File: src/rtl/rcv_pkg.sv
// Shared definitions for the receive row buffer head/tail pointer logic.
package rcv_pkg;

  localparam int DEF_DEPTH = 3;
  localparam int DEF_PTR_W = 2;

  // Pointer as seen by both the head (read) and tail (write) counters.
  typedef struct packed {
    logic                 tog;
    logic [DEF_PTR_W-1:0] idx;
  } rcv_ptr_t;

endpackage

File: src/rtl/rcv_ptr_wrap.sv
// Index+toggle wrapping counter: counts 0..DEPTH-1, inverts tog on wrap.
// A load takes priority over the enable.
module rcv_ptr_wrap
  import rcv_pkg::*;
#(
  parameter int DEPTH = DEF_DEPTH,
  parameter int PTR_W = DEF_PTR_W
) (
  input  logic             clk,
  input  logic             rst,
  input  logic             en,
  input  logic             load,
  input  logic [PTR_W-1:0] load_idx,
  input  logic             load_tog,
  output logic [PTR_W-1:0] idx,
  output logic             tog
);

  localparam logic [PTR_W-1:0] LAST_IDX = PTR_W'(DEPTH - 1);

  logic [PTR_W-1:0] idx_r;
  logic [PTR_W-1:0] idx_nxt_s;
  logic             tog_r;
  logic             tog_nxt_s;

  // Next pointer value: load, advance with wrap, or hold.
  always_comb begin
    idx_nxt_s = idx_r;
    tog_nxt_s = tog_r;
    if (load) begin
      idx_nxt_s = load_idx;
      tog_nxt_s = load_tog;
    end else if (en) begin
      if (idx_r == LAST_IDX) begin
        idx_nxt_s = {PTR_W{1'b0}};
        tog_nxt_s = ~tog_r;
      end else begin
        idx_nxt_s = idx_r + PTR_W'(1);
        tog_nxt_s = tog_r;
      end
    end else begin
      idx_nxt_s = idx_r;
      tog_nxt_s = tog_r;
    end
  end

  // Pointer register.
  always_ff @(posedge clk) begin
    if (rst) begin
      idx_r <= {PTR_W{1'b0}};
      tog_r <= 1'b0;
    end else begin
      idx_r <= idx_nxt_s;
      tog_r <= tog_nxt_s;
    end
  end

  assign idx = idx_r;
  assign tog = tog_r;

endmodule

File: src/rtl/rcv_fifo_head_rd.sv
// Read-side controller of the receive row buffer: head pointer, status and
// registered valid/ready output stage. Define RCV_OVF_DET_EN for ovf_err.
module rcv_fifo_head_rd
  import rcv_pkg::*;
#(
  parameter int DEPTH = DEF_DEPTH,
  parameter int PTR_W = DEF_PTR_W,
  parameter int ROW_W = 8
) (
  input  logic             clk,
  input  logic             rst,
  input  logic [PTR_W-1:0] tail_ptr,
  input  logic             tail_tog,
  input  logic [ROW_W-1:0] row_data,
  input  logic             flush,
  input  logic             out_ready,
  output logic [PTR_W-1:0] head_ptr,
  output logic             head_tog,
  output logic [ROW_W-1:0] out_data,
  output logic             out_valid,
  output logic             empty,
  output logic             full,
  output logic [PTR_W:0]   occupancy
`ifdef RCV_OVF_DET_EN
  ,
  output logic             ovf_err
`endif
);

  localparam logic [PTR_W:0] DEPTH_W = (PTR_W + 1)'(DEPTH);

  logic [PTR_W-1:0] head_idx_s;
  logic             head_tog_s;
  logic             empty_s;
  logic             full_s;
  logic             pop_s;
  logic [PTR_W:0]   occ_s;
  logic [PTR_W:0]   head_ext_s;
  logic [PTR_W:0]   tail_ext_s;
  logic [ROW_W-1:0] out_data_r;
  logic             out_valid_r;

  rcv_ptr_wrap #(
    .DEPTH (DEPTH),
    .PTR_W (PTR_W)
  ) u_head (
    .clk      (clk),
    .rst      (rst),
    .en       (pop_s),
    .load     (flush),
    .load_idx (tail_ptr),
    .load_tog (tail_tog),
    .idx      (head_idx_s),
    .tog      (head_tog_s)
  );

  assign head_ext_s = {1'b0, head_idx_s};
  assign tail_ext_s = {1'b0, tail_ptr};

  // Status from the registered head against the live tail.
  always_comb begin
    empty_s = (head_idx_s == tail_ptr) && (head_tog_s == tail_tog);
    full_s  = (head_idx_s == tail_ptr) && (head_tog_s != tail_tog);
    if (head_tog_s == tail_tog) begin
      occ_s = tail_ext_s - head_ext_s;
    end else begin
      occ_s = DEPTH_W - head_ext_s + tail_ext_s;
    end
  end

  assign pop_s = !empty_s && (!out_valid_r || out_ready) && !flush;

  // Output stage: flush drops it, pop reloads it, an accepted beat empties it.
  always_ff @(posedge clk) begin
    if (rst) begin
      out_data_r  <= {ROW_W{1'b0}};
      out_valid_r <= 1'b0;
    end else if (flush) begin
      out_data_r  <= out_data_r;
      out_valid_r <= 1'b0;
    end else if (pop_s) begin
      out_data_r  <= row_data;
      out_valid_r <= 1'b1;
    end else if (out_valid_r && out_ready) begin
      out_data_r  <= out_data_r;
      out_valid_r <= 1'b0;
    end else begin
      out_data_r  <= out_data_r;
      out_valid_r <= out_valid_r;
    end
  end

  assign head_ptr  = head_idx_s;
  assign head_tog  = head_tog_s;
  assign out_data  = out_data_r;
  assign out_valid = out_valid_r;
  assign empty     = empty_s;
  assign full      = full_s;
  assign occupancy = occ_s;

`ifdef RCV_OVF_DET_EN
  logic [PTR_W-1:0] tail_ptr_prev_r;
  logic             tail_tog_prev_r;
  logic             full_prev_r;
  logic             ovf_err_r;

  // A tail move right after a full cycle means the writer overran the buffer.
  always_ff @(posedge clk) begin
    if (rst) begin
      tail_ptr_prev_r <= {PTR_W{1'b0}};
      tail_tog_prev_r <= 1'b0;
      full_prev_r     <= 1'b0;
      ovf_err_r       <= 1'b0;
    end else begin
      tail_ptr_prev_r <= tail_ptr;
      tail_tog_prev_r <= tail_tog;
      full_prev_r     <= full_s;
      if (flush) begin
        ovf_err_r <= 1'b0;
      end else if (full_prev_r &&
                   ({tail_tog, tail_ptr} != {tail_tog_prev_r, tail_ptr_prev_r})) begin
        ovf_err_r <= 1'b1;
      end else begin
        ovf_err_r <= ovf_err_r;
      end
    end
  end

  assign ovf_err = ovf_err_r;
`endif

endmodule

File: config.mk
export PLATFORM = ihp-sg13g2
export DESIGN_NAME = rcv_fifo_head_rd
export DESIGN_NICKNAME = d
export VERILOG_FILES = /design/src/rtl/rcv_pkg.sv /design/src/rtl/rcv_ptr_wrap.sv /design/src/rtl/rcv_fifo_head_rd.sv
export SDC_FILE = /design/constraint.sdc
export NUM_CORES = 1
export LEC_CHECK = 0
export BUFFER_PORTS_ARGS = -buffer_cell sg13g2_buf_2
export CAP_MARGIN = 20
export CELL_PAD_IN_SITES_DETAIL_PLACEMENT = 1
export CELL_PAD_IN_SITES_GLOBAL_PLACEMENT = 1
export CORE_MARGIN = 24
export CORE_UTILIZATION = 35
export DETAILED_ROUTE_END_ITERATION = 10
export PLACE_DENSITY = 0.85
export SYNTH_ARGS = -nofsm -noshare
export SYNTH_HDL_FRONTEND = slang
export SYNTH_SLANG_ARGS = --single-unit
File: constraint.sdc
create_clock -name clk -period 1.2 [get_ports clk]
set_clock_uncertainty 0.05 [all_clocks]
set_input_delay 0.36 -clock clk [delete_from_list [all_inputs] [get_ports clk]]
set_output_delay 0.36 -clock clk [all_outputs]
set_load 0.01 [all_outputs]
==> results.cfg, run 1 <==
[sta]
finalHoldViolations = 0
drv_fanout = 0
slew_headroom_pct = 93.55
drv_slew = 0
max_freq_mhz = 744.4
period_share_pct = 111.9
rsz0062_at_grt = yes
timing.hold.ws_ns = 0.3097
fin_crit_ns = 1.343
fin_setup_tns_ns = -0.4782
layout_setup_ws_ns = -0.1433
worst_slew_pin_slew_ns = 0.1616
setup_viol_count_final = 5

[die]
start_util_pct = 37.31
row_count = 16
coreArea_sq_um = 3861
ioPinCount = 32
die_w_um = 112.2
tap_cells = 0
die_area_sq_um = 12580
die_h_um = 112.2

[setup_path]
critPathRequiredTime_ns = 0.79
crit_start = tail_tog
cp.arrival_ns = 0.93
r2r_setup_slack_ns = 0.09
r2r-start = u_head.idx[0]
reg2reg_to = out_data[6]
criticalPathCategory = primary input to output pin
worstSetupEndpoint = occupancy[1]
end_kind = output pin
setup.worst_path.start_class = primary input
r2r_cells = 7
crit_fanout = 3

[cells_and_area]
final_cell_mix = 30 x buf_2, 26 x buf_1, 17 x nor2b_1
final_common_cell = buf_2
area.growth.synth_to_final_pct = 45.09
drive_gt1_share_pct = 29.30
fillers = 286
finalNonFillerCells = 157
fin_util_pct = 54.14
antenna_cells = 0
final_nets = 174

[global_routing]
grt.overflow.total = 0
antenna_found_initial = 0
grt_start_max_net_pins = 9
grt_pass1_vias = 802
grt_util_all_layers_pct = 3.972
grt_pass1_wl_mm = 5.378

[min_path]
hold_class = primary input to flip-flop

[detailed_routing]
drc = 0
antenna_left = 0
vias = 800
drtIter0Drc = 39
dr_wl_metal4_um = 26
first_pass_iters = 5
metal3_length_mm = 1.594
wl_mm = 3.655
routed_via_density = 5.096
wl_per_cell_um = 23.28
wl_metal2_mm = 2.035

[outcome]
violations = negative setup slack
status = finished, violations left

[synth]
seq_area_frac_synth_pct = 40.81
synth_seq_cells = 12
syn-mean-instance-area_sq_um = 16.19
netlist_area_sq_um = 1441
netlist_instances = 89
yosysWarnings = 1
yosysUniqueCellTypes = 22

[pwr]
p_leak_nw = 105.6
p_per_area_nw_per_um2 = 479.1
vdd_ir_drop_max_mv = 3.236

[placement]
dpl.cell_count = 144
gp_congestion = 0.5170
dp_hpwl_mm = 2.926
port_buffers = 31

[clock_tree]
cts_made_buffers = 3
cts_tree = built
htreeDepth = 1
numClockSinks = 12
clockBufferDepth = 2
clock-root-buffer = buf_2
clk_pin_slew_worst_paths_ns = 0.07
clk_latency_ns = 0.17

[job]
max-cap-violations = 0
kinds of logic after synthesis:
| family | after synthesis | synth area share (%) |
|---|---|---|
| AO/OA/AOI/OAI | 17 | 12.09 |
| XOR/XNOR | 8 | 8.061 |
| buffers and inverters | 10 | 7.179 |
| flip-flops | 12 | 40.81 |
| multiplexers | 8 | 10.08 |
| other | 1 | 0.5038 |
| AND/OR/NAND/NOR | 33 | 21.29 |
Yosys cell counts (all sizes together):
cell	count	area share, %
nor2b	18	12
dfrbpq	12	41
mux2	8	10
a21oi	7	4.4
nor3	6	4.3
buf	5	4.9
inv	5	2.3
o21ai	5	3.1
xnor2	5	5.0
nand2b	4	2.5
a221oi	3	3.0
nor2	3	1.5
xor2	3	3.0
a22oi	2	1.5
nand3	1	0.63
nor4	1	0.76
tiehi	1	0.50
timing repair:
item	CTS	global route
setup buffers	1	9
pin swaps	4	9
endpoints found under the setup margin	5	8
resized for setup	9	4
hold buffers	0	0
worst max-delay path, stage by stage:
cell and delay [ns]:
buf_16 0.05, xor2_1 0.14, a21oi_2 0.10, a21oi_2 0.08
xnor2_1 0.10, buf_2 0.10
report_power, final:
part	total [mW]	internal [mW]	switching, mW
registers	0.590	0.577	0.0130
logic	0.284	0.155	0.129
clock network	0.127	0.0500	0.0773
total	1.00	0.782	0.220
sequential cells by signal, indices dropped and copies added (netlist names):
| register | flops |
|---|---|
| out_data | 8 |
| u_head.idx | 2 |
| out_valid | 1 |
| u_head.tog | 1 |
per-layer routing:
metal,GRT usage (%),vias to the layer above,share of wire (%)
Metal1,-,440,-
Metal3,6.147,6,44
Metal4,0,0,0.71
Metal2,10.23,354,56
Metal5,0,-,0
per-stage QoR:
stage | instance area [sq um] | setup WS, ns | power, mW
detailed placement | 1878 | -0.1799 | 0.8462
finish | 2090 | -0.1433 | 1.001
global route | 2090 | -0.1922 | 1.054
global placement | 1878 | -0.1135 | 0.8358
floorplan | 1520 | -0.07808 | 0.7412
CTS | 1998 | -0.1236 | 0.9908
worst min-delay path by stage:
stage | from | endpoint | slack (ns) | cells past startpoint
after floorplan | out_data[0] | out_data[0] | 0.34 | 2
after global placement | out_data[4] | out_data[4] | 0.32 | 2
after detailed placement | out_data[0] | out_data[0] | 0.33 | 2
after CTS | rst | u_head.idx[0] | 0.31 | 2
after global routing | rst | u_head.idx[0] | 0.30 | 2
final | rst | u_head.idx[0] | 0.31 | 2
layout make-up:
type | count | area [sq um] | area share, %
Clock buffer | 3 | 27.22 | 1.302
Inverter | 5 | 34.47 | 1.649
Multi-Input combinational cell | 66 | 760.2 | 36.37
Sequential cell | 12 | 593.3 | 28.39
Tie cell | 12 | 87.09 | 4.167
Timing Repair Buffer | 59 | 587.9 | 28.13
(Power assumes the default switching activity.)
==> run 2, diff against run 1 <==
--- a/config.mk
+++ b/config.mk
@@ -5,12 +5,13 @@
 export SDC_FILE = /design/constraint.sdc
 export NUM_CORES = 1
 export LEC_CHECK = 0
-export BUFFER_PORTS_ARGS = -buffer_cell sg13g2_buf_2
+export BUFFER_PORTS_ARGS = -buffer_cell sg13g2_buf_4
 export CAP_MARGIN = 20
 export CELL_PAD_IN_SITES_DETAIL_PLACEMENT = 1
 export CELL_PAD_IN_SITES_GLOBAL_PLACEMENT = 1
 export CORE_MARGIN = 24
 export CORE_UTILIZATION = 35
+export CTS_CLUSTER_SIZE = 4
 export DETAILED_ROUTE_END_ITERATION = 10
 export PLACE_DENSITY = 0.85
 export SYNTH_ARGS = -nofsm -noshare
==> results.cfg, run 2 (synthesis results as in run 1) <==
[outcome]
status = finished, violations left
violations = negative setup slack

[cells_and_area]
largest_reg_flops = 8
antenna_cells = 0
final_cell_mix = 29 x buf_4, 20 x buf_1, 17 x nor2b_1
drive_gt1_share_pct = 30.72
area.growth.synth_to_final_pct = 51.64
final_nets = 170
stdcell_area_sq_um = 2185
final_common_cell = buf_4

[clock_tree]
cts_tree = built
cts_made_buffers = 3
clock-root-buffer = buf_2
clk_pin_slew_worst_paths_ns = 0.06
ctsHoldBuffers = 0
clockBufferDepth = 2
clk_latency_ns = 0.16
htreeDepth = 1
numClockSinks = 12

[detailed_routing]
vias = 804
wl_mm = 3.775
dr_wl_metal4_um = 35
antenna_left = 0
drtIter0Drc = 36
drc = 0
routed_via_density = 5.255
metal3_length_mm = 1.617
wl_metal2_mm = 2.123
first_pass_iters = 4
wl_per_cell_um = 24.67

[pwr]
p_leak_nw = 106.1
seqPwrFrac_pct = 57.8
pwr-share-clk_pct = 12.4
vdd_ir_drop_max_mv = 5.550
p_int_mw = 0.8062
swShare_pct = 21.53
pwr-share-comb_pct = 29.8
p_per_area_nw_per_um2 = 470.4
switchingPower_mw = 0.2213

[die]
die_w_um = 112.2
ioPinCount = 32
coreArea_sq_um = 3861
die_area_sq_um = 12580
tap_cells = 0
row_count = 16
die_h_um = 112.2
start_util_pct = 37.31

[global_routing]
antenna_found_initial = 0
grt_pass1_wl_mm = 5.911
grt.overflow.total = 0
grt_util_all_layers_pct = 4.344
grt_pass1_vias = 882
grt_start_max_net_pins = 9

[sta]
setup_viol_count_final = 15
finalHoldViolations = 0
drv_fanout = 0
rsz0062_at_grt = yes
slew_headroom_pct = 92.72
worst_slew_pin_slew_ns = 0.1824
period_share_pct = 111.5
fin_setup_tns_ns = -1.636
max_freq_mhz = 747.2
fin_crit_ns = 1.338
drv_slew = 0
timing.hold.ws_ns = 0.2967
layout_setup_ws_ns = -0.1383

[setup_path]
reg2reg_to = out_data[7]
setup.worst_path.start_class = primary input
cp.arrival_ns = 0.93
r2r_cells = 9
end_kind = output pin
critPathRequiredTime_ns = 0.79
r2r-start = u_head.tog
criticalPathCategory = primary input to output pin
crit_fanout = 3
r2r_setup_slack_ns = -0.09

[job]
max-cap-violations = 0

[min_path]
worstHoldStart = rst
hold_depth = 2
hold_class = primary input to flip-flop
holdPathEnd = u_head.tog

[placement]
dp_hpwl_mm = 3.185
dpl_worst_slack_ns = -0.1649
gp_congestion = 0.5149
port_buffers = 31
placed_cell_area_sq_um = 2061
==> run 2: cell count changes in the layout (fill, tap and decap cells not counted) <==
cell | before | now
buf_4 | 1 | 29
buf_2 | 30 | 6
buf_1 | 26 | 20
buf_8 | 4 | 2
a21oi_1 | 5 | 4
a21oi_2 | 2 | 3
inv_1 | 3 | 4
inv_2 | 1 | 0
nor3_1 | 4 | 5
nor3_2 | 2 | 1
==> run 2: worst max-delay path by stage <==
stage / startpoint / end / slack [ns] / depth (start not counted)
final: tail_tog / empty / -0.14 / 6
after global routing: u_head.tog / occupancy[1] / -0.22 / 5
after CTS: tail_tog / occupancy[1] / -0.14 / 6
after detailed placement: tail_tog / occupancy[1] / -0.16 / 6
after global placement: tail_tog / occupancy[1] / -0.13 / 6
after floorplan: tail_ptr[0] / out_data[1] / -0.08 / 5
==> run 2: cell type report <==
class                      count  area, sq um
fill                         270         1677
multi-input combinational     66        758.4
timing repair buffer          55        685.8
sequential                    12        593.3
tie                           12        87.09
inverter                       5        32.66
clock buffer                   3        27.22
==> run 2: what timing repair did <==
item | 4_1_cts | 5_1_grt
endpoints found under the hold margin | 0 | 0
setup buffers | 4 | 6
gates resized for setup | 7 | 6
endpoints found under the setup margin | 5 | 8
pin swaps | 4 | 9
==> run 2: metal layers <==
| metal | vias up | share of wire [%] | GRT usage [%] |
|---|---|---|---|
| Metal5 | - | 0 | 0 |
| Metal4 | 0 | 0.93 | 0 |
| Metal3 | 8 | 43 | 6.350 |
| Metal2 | 366 | 56 | 11.67 |
| Metal1 | 430 | - | - |
==> run 2: critical path: stages <==
cell	delay, ns
buf_16	0.06
xnor2_1	0.16
nand3_1	0.14
buf_2	0.11
inv_4	0.03
buf_8	0.07
==> run 2: power groups by stage <==
| stage | Sequential, mW | Clock [mW] | Combinational, mW |
|---|---|---|---|
| CTS | 0.593 | 0.136 | 0.303 |
| global route | 0.595 | 0.153 | 0.336 |
| finish | 0.594 | 0.128 | 0.306 |
| detailed placement | 0.601 | 0 | 0.288 |
| floorplan | 0.601 | 0 | 0.140 |
| global placement | 0.600 | 0 | 0.276 |
==> run 2: per-stage QoR <==
step | util, % | total power, mW | instances
3_3_place_gp | 53.38 | 0.8757 | 146
6_report | 56.58 | 1.028 | 153
2_1_floorplan | - | 0.7412 | 100
4_1_cts | 56.06 | 1.032 | 153
5_1_grt | 56.58 | 1.084 | 153
3_5_place_dp | 53.38 | 0.8888 | 146
==> run 3, diff against run 2 <==
==> constraint.sdc (replaced) <==
create_clock -name clk -period 1.2 [get_ports clk]
set_clock_uncertainty 0.05 [all_clocks]
set_input_delay 0.36 -clock clk [delete_from_list [all_inputs] [get_ports clk]]
set_output_delay 0.36 -clock clk [all_outputs]
set_load 0.05 [all_outputs]
==> results.cfg, run 3 (synthesis results as in run 1) <==
[cells_and_area]
layout.area.seq_sq_um = 593.3
finalNonFillerCells = 157
drive_gt1_share_pct = 33.76
stdcell_area_sq_um = 2339
antenna_cells = 0
multiInputGateArea_sq_um = 771.1
final_cell_mix = 26 x buf_4, 20 x buf_1, 17 x nor2b_1
fillers = 262
largest_reg_flops = 8
area.growth.synth_to_final_pct = 62.34
final_common_cell = buf_4
final_nets = 173

[setup_path]
crit_start = tail_tog
end_kind = output pin
max_stage_delay_ns = 0.15
cp.buffers_inverters = 4
crit_fanout = 3
r2r-start = u_head.tog
cp_top_family = buffers and inverters
criticalPathCategory = primary input to output pin
worstPathCellList = buf_16 > xor2_1 > buf_2 > buf_1 > o21ai_1 > buf_4
cp.arrival_ns = 0.98
setup.worst_path.start_class = primary input
critical-path-slowest-cell = buf_4
critPathRequiredTime_ns = 0.79

[clock_tree]
numClockSinks = 12
clk_pin_slew_worst_paths_ns = 0.07
clk_latency_ns = 0.17
cts_made_buffers = 3
htreeDepth = 1
clock-root-buffer = buf_2
cts_tree = built
clockBufferDepth = 2

[sta]
layout_setup_ws_ns = -0.1863
fin_setup_tns_ns = -1.135
max_freq_mhz = 721.4
setup_viol_count_final = 13
rsz0062_at_grt = yes
drv_slew = 0
drv_fanout = 0
period_share_pct = 115.5
slew_headroom_pct = 92.70
worst_slew_pin_slew_ns = 0.1830
finalHoldViolations = 0
fin_crit_ns = 1.386

[placement]
dp_hpwl_mm = 3.215
placed_cell_area_sq_um = 2079
port_buffers = 31
dpl.cell_count = 146
gp_congestion = 0.5269

[job]
max-cap-violations = 0

[detailed_routing]
wl_mm = 3.891
first_pass_iters = 4
wl_per_cell_um = 24.78
drc = 0
antenna_left = 0
vias = 829
routed_via_density = 5.280
drtIter0Drc = 41

[pwr]
p_per_area_nw_per_um2 = 506.5
swShare_pct = 27.34
switchingPower_mw = 0.3238
p_leak_nw = 101.0
seqPwrFrac_pct = 50.2
pwr-share-clk_pct = 11.7
vdd_ir_drop_max_mv = 5.507
pwr-share-comb_pct = 38.1
p_int_mw = 0.8606

[min_path]
worstHoldStart = rst
hold_class = primary input to flip-flop

[global_routing]
grt_pass1_vias = 938
antenna_found_initial = 0
grt_start_max_net_pins = 9
grt.overflow.total = 0
grt_util_all_layers_pct = 4.534
grt_pass1_wl_mm = 6.307

[die]
ioPinCount = 32
die_area_sq_um = 12580
start_util_pct = 37.31
row_count = 16
die_h_um = 112.2
coreArea_sq_um = 3861
die_w_um = 112.2
tap_cells = 0

[outcome]
violations = negative setup slack
status = finished, violations left
run 3: path summary, 6_finish.rpt:
check	slack, ns	cells past startpoint	end
max	-0.19	6	occupancy[2]
min	0.28	2	u_head.tog
max reg2reg	-0.03	8	out_data[1]
min reg2reg	0.33	2	u_head.idx[1]
run 3: timing repair:
| item | CTS | global route |
|---|---|---|
| setup buffers | 7 | 2 |
| endpoints found under the setup margin | 11 | 16 |
| gates resized for setup | 12 | 8 |
| pin swaps | 7 | 3 |
| cloned | 0 | 0 |
| hold buffers | 0 | 0 |
run 3: metrics by stage:
step                power [mW]  setup WS [ns]  hold slack, ns  util, %
global placement        0.9718        -0.1651          0.2898    53.85
global route             1.239        -0.2692          0.2748    60.57
finish                   1.184        -0.1863          0.2838    60.57
CTS                      1.168        -0.1774          0.2827    59.07
detailed placement      0.9857        -0.2150          0.3098    53.85
floorplan               0.8342        -0.2626          0.4253        -
run 3: metal layers:
metal | vias to the layer above | routed length (um) | global-route usage (%)
Metal1 | 438 | - | -
Metal2 | 387 | 2271 | 12.32
Metal3 | 4 | 1607 | 6.524
Metal5 | - | 0 | 0
Metal4 | 0 | 12 | 0
run 3: worst register-to-register path: cells and delay by family (launching register included):
kind	cells	stage delay, ns
XOR/XNOR	1	0.15
buffers and inverters	4	0.35
flip-flops	1	0.22
multiplexers	1	0.16
AND/OR/NAND/NOR	2	0.19
run 3: cell type report:
cell class                 count  share of cell area (%)
timing repair buffer          58                   34.52
clock buffer                   4                   1.474
tie                           12                   3.724
inverter                       5                   1.939
sequential                    12                   25.37
multi-input combinational     66                   32.97
run 3: power groups by stage:
stage / clock network [mW] / registers [mW] / logic (mW)
floorplan: 0 / 0.648 / 0.186
global placement: 0 / 0.604 / 0.367
detailed placement: 0 / 0.606 / 0.380
CTS: 0.144 / 0.594 / 0.430
global route: 0.161 / 0.596 / 0.482
finish: 0.139 / 0.595 / 0.451
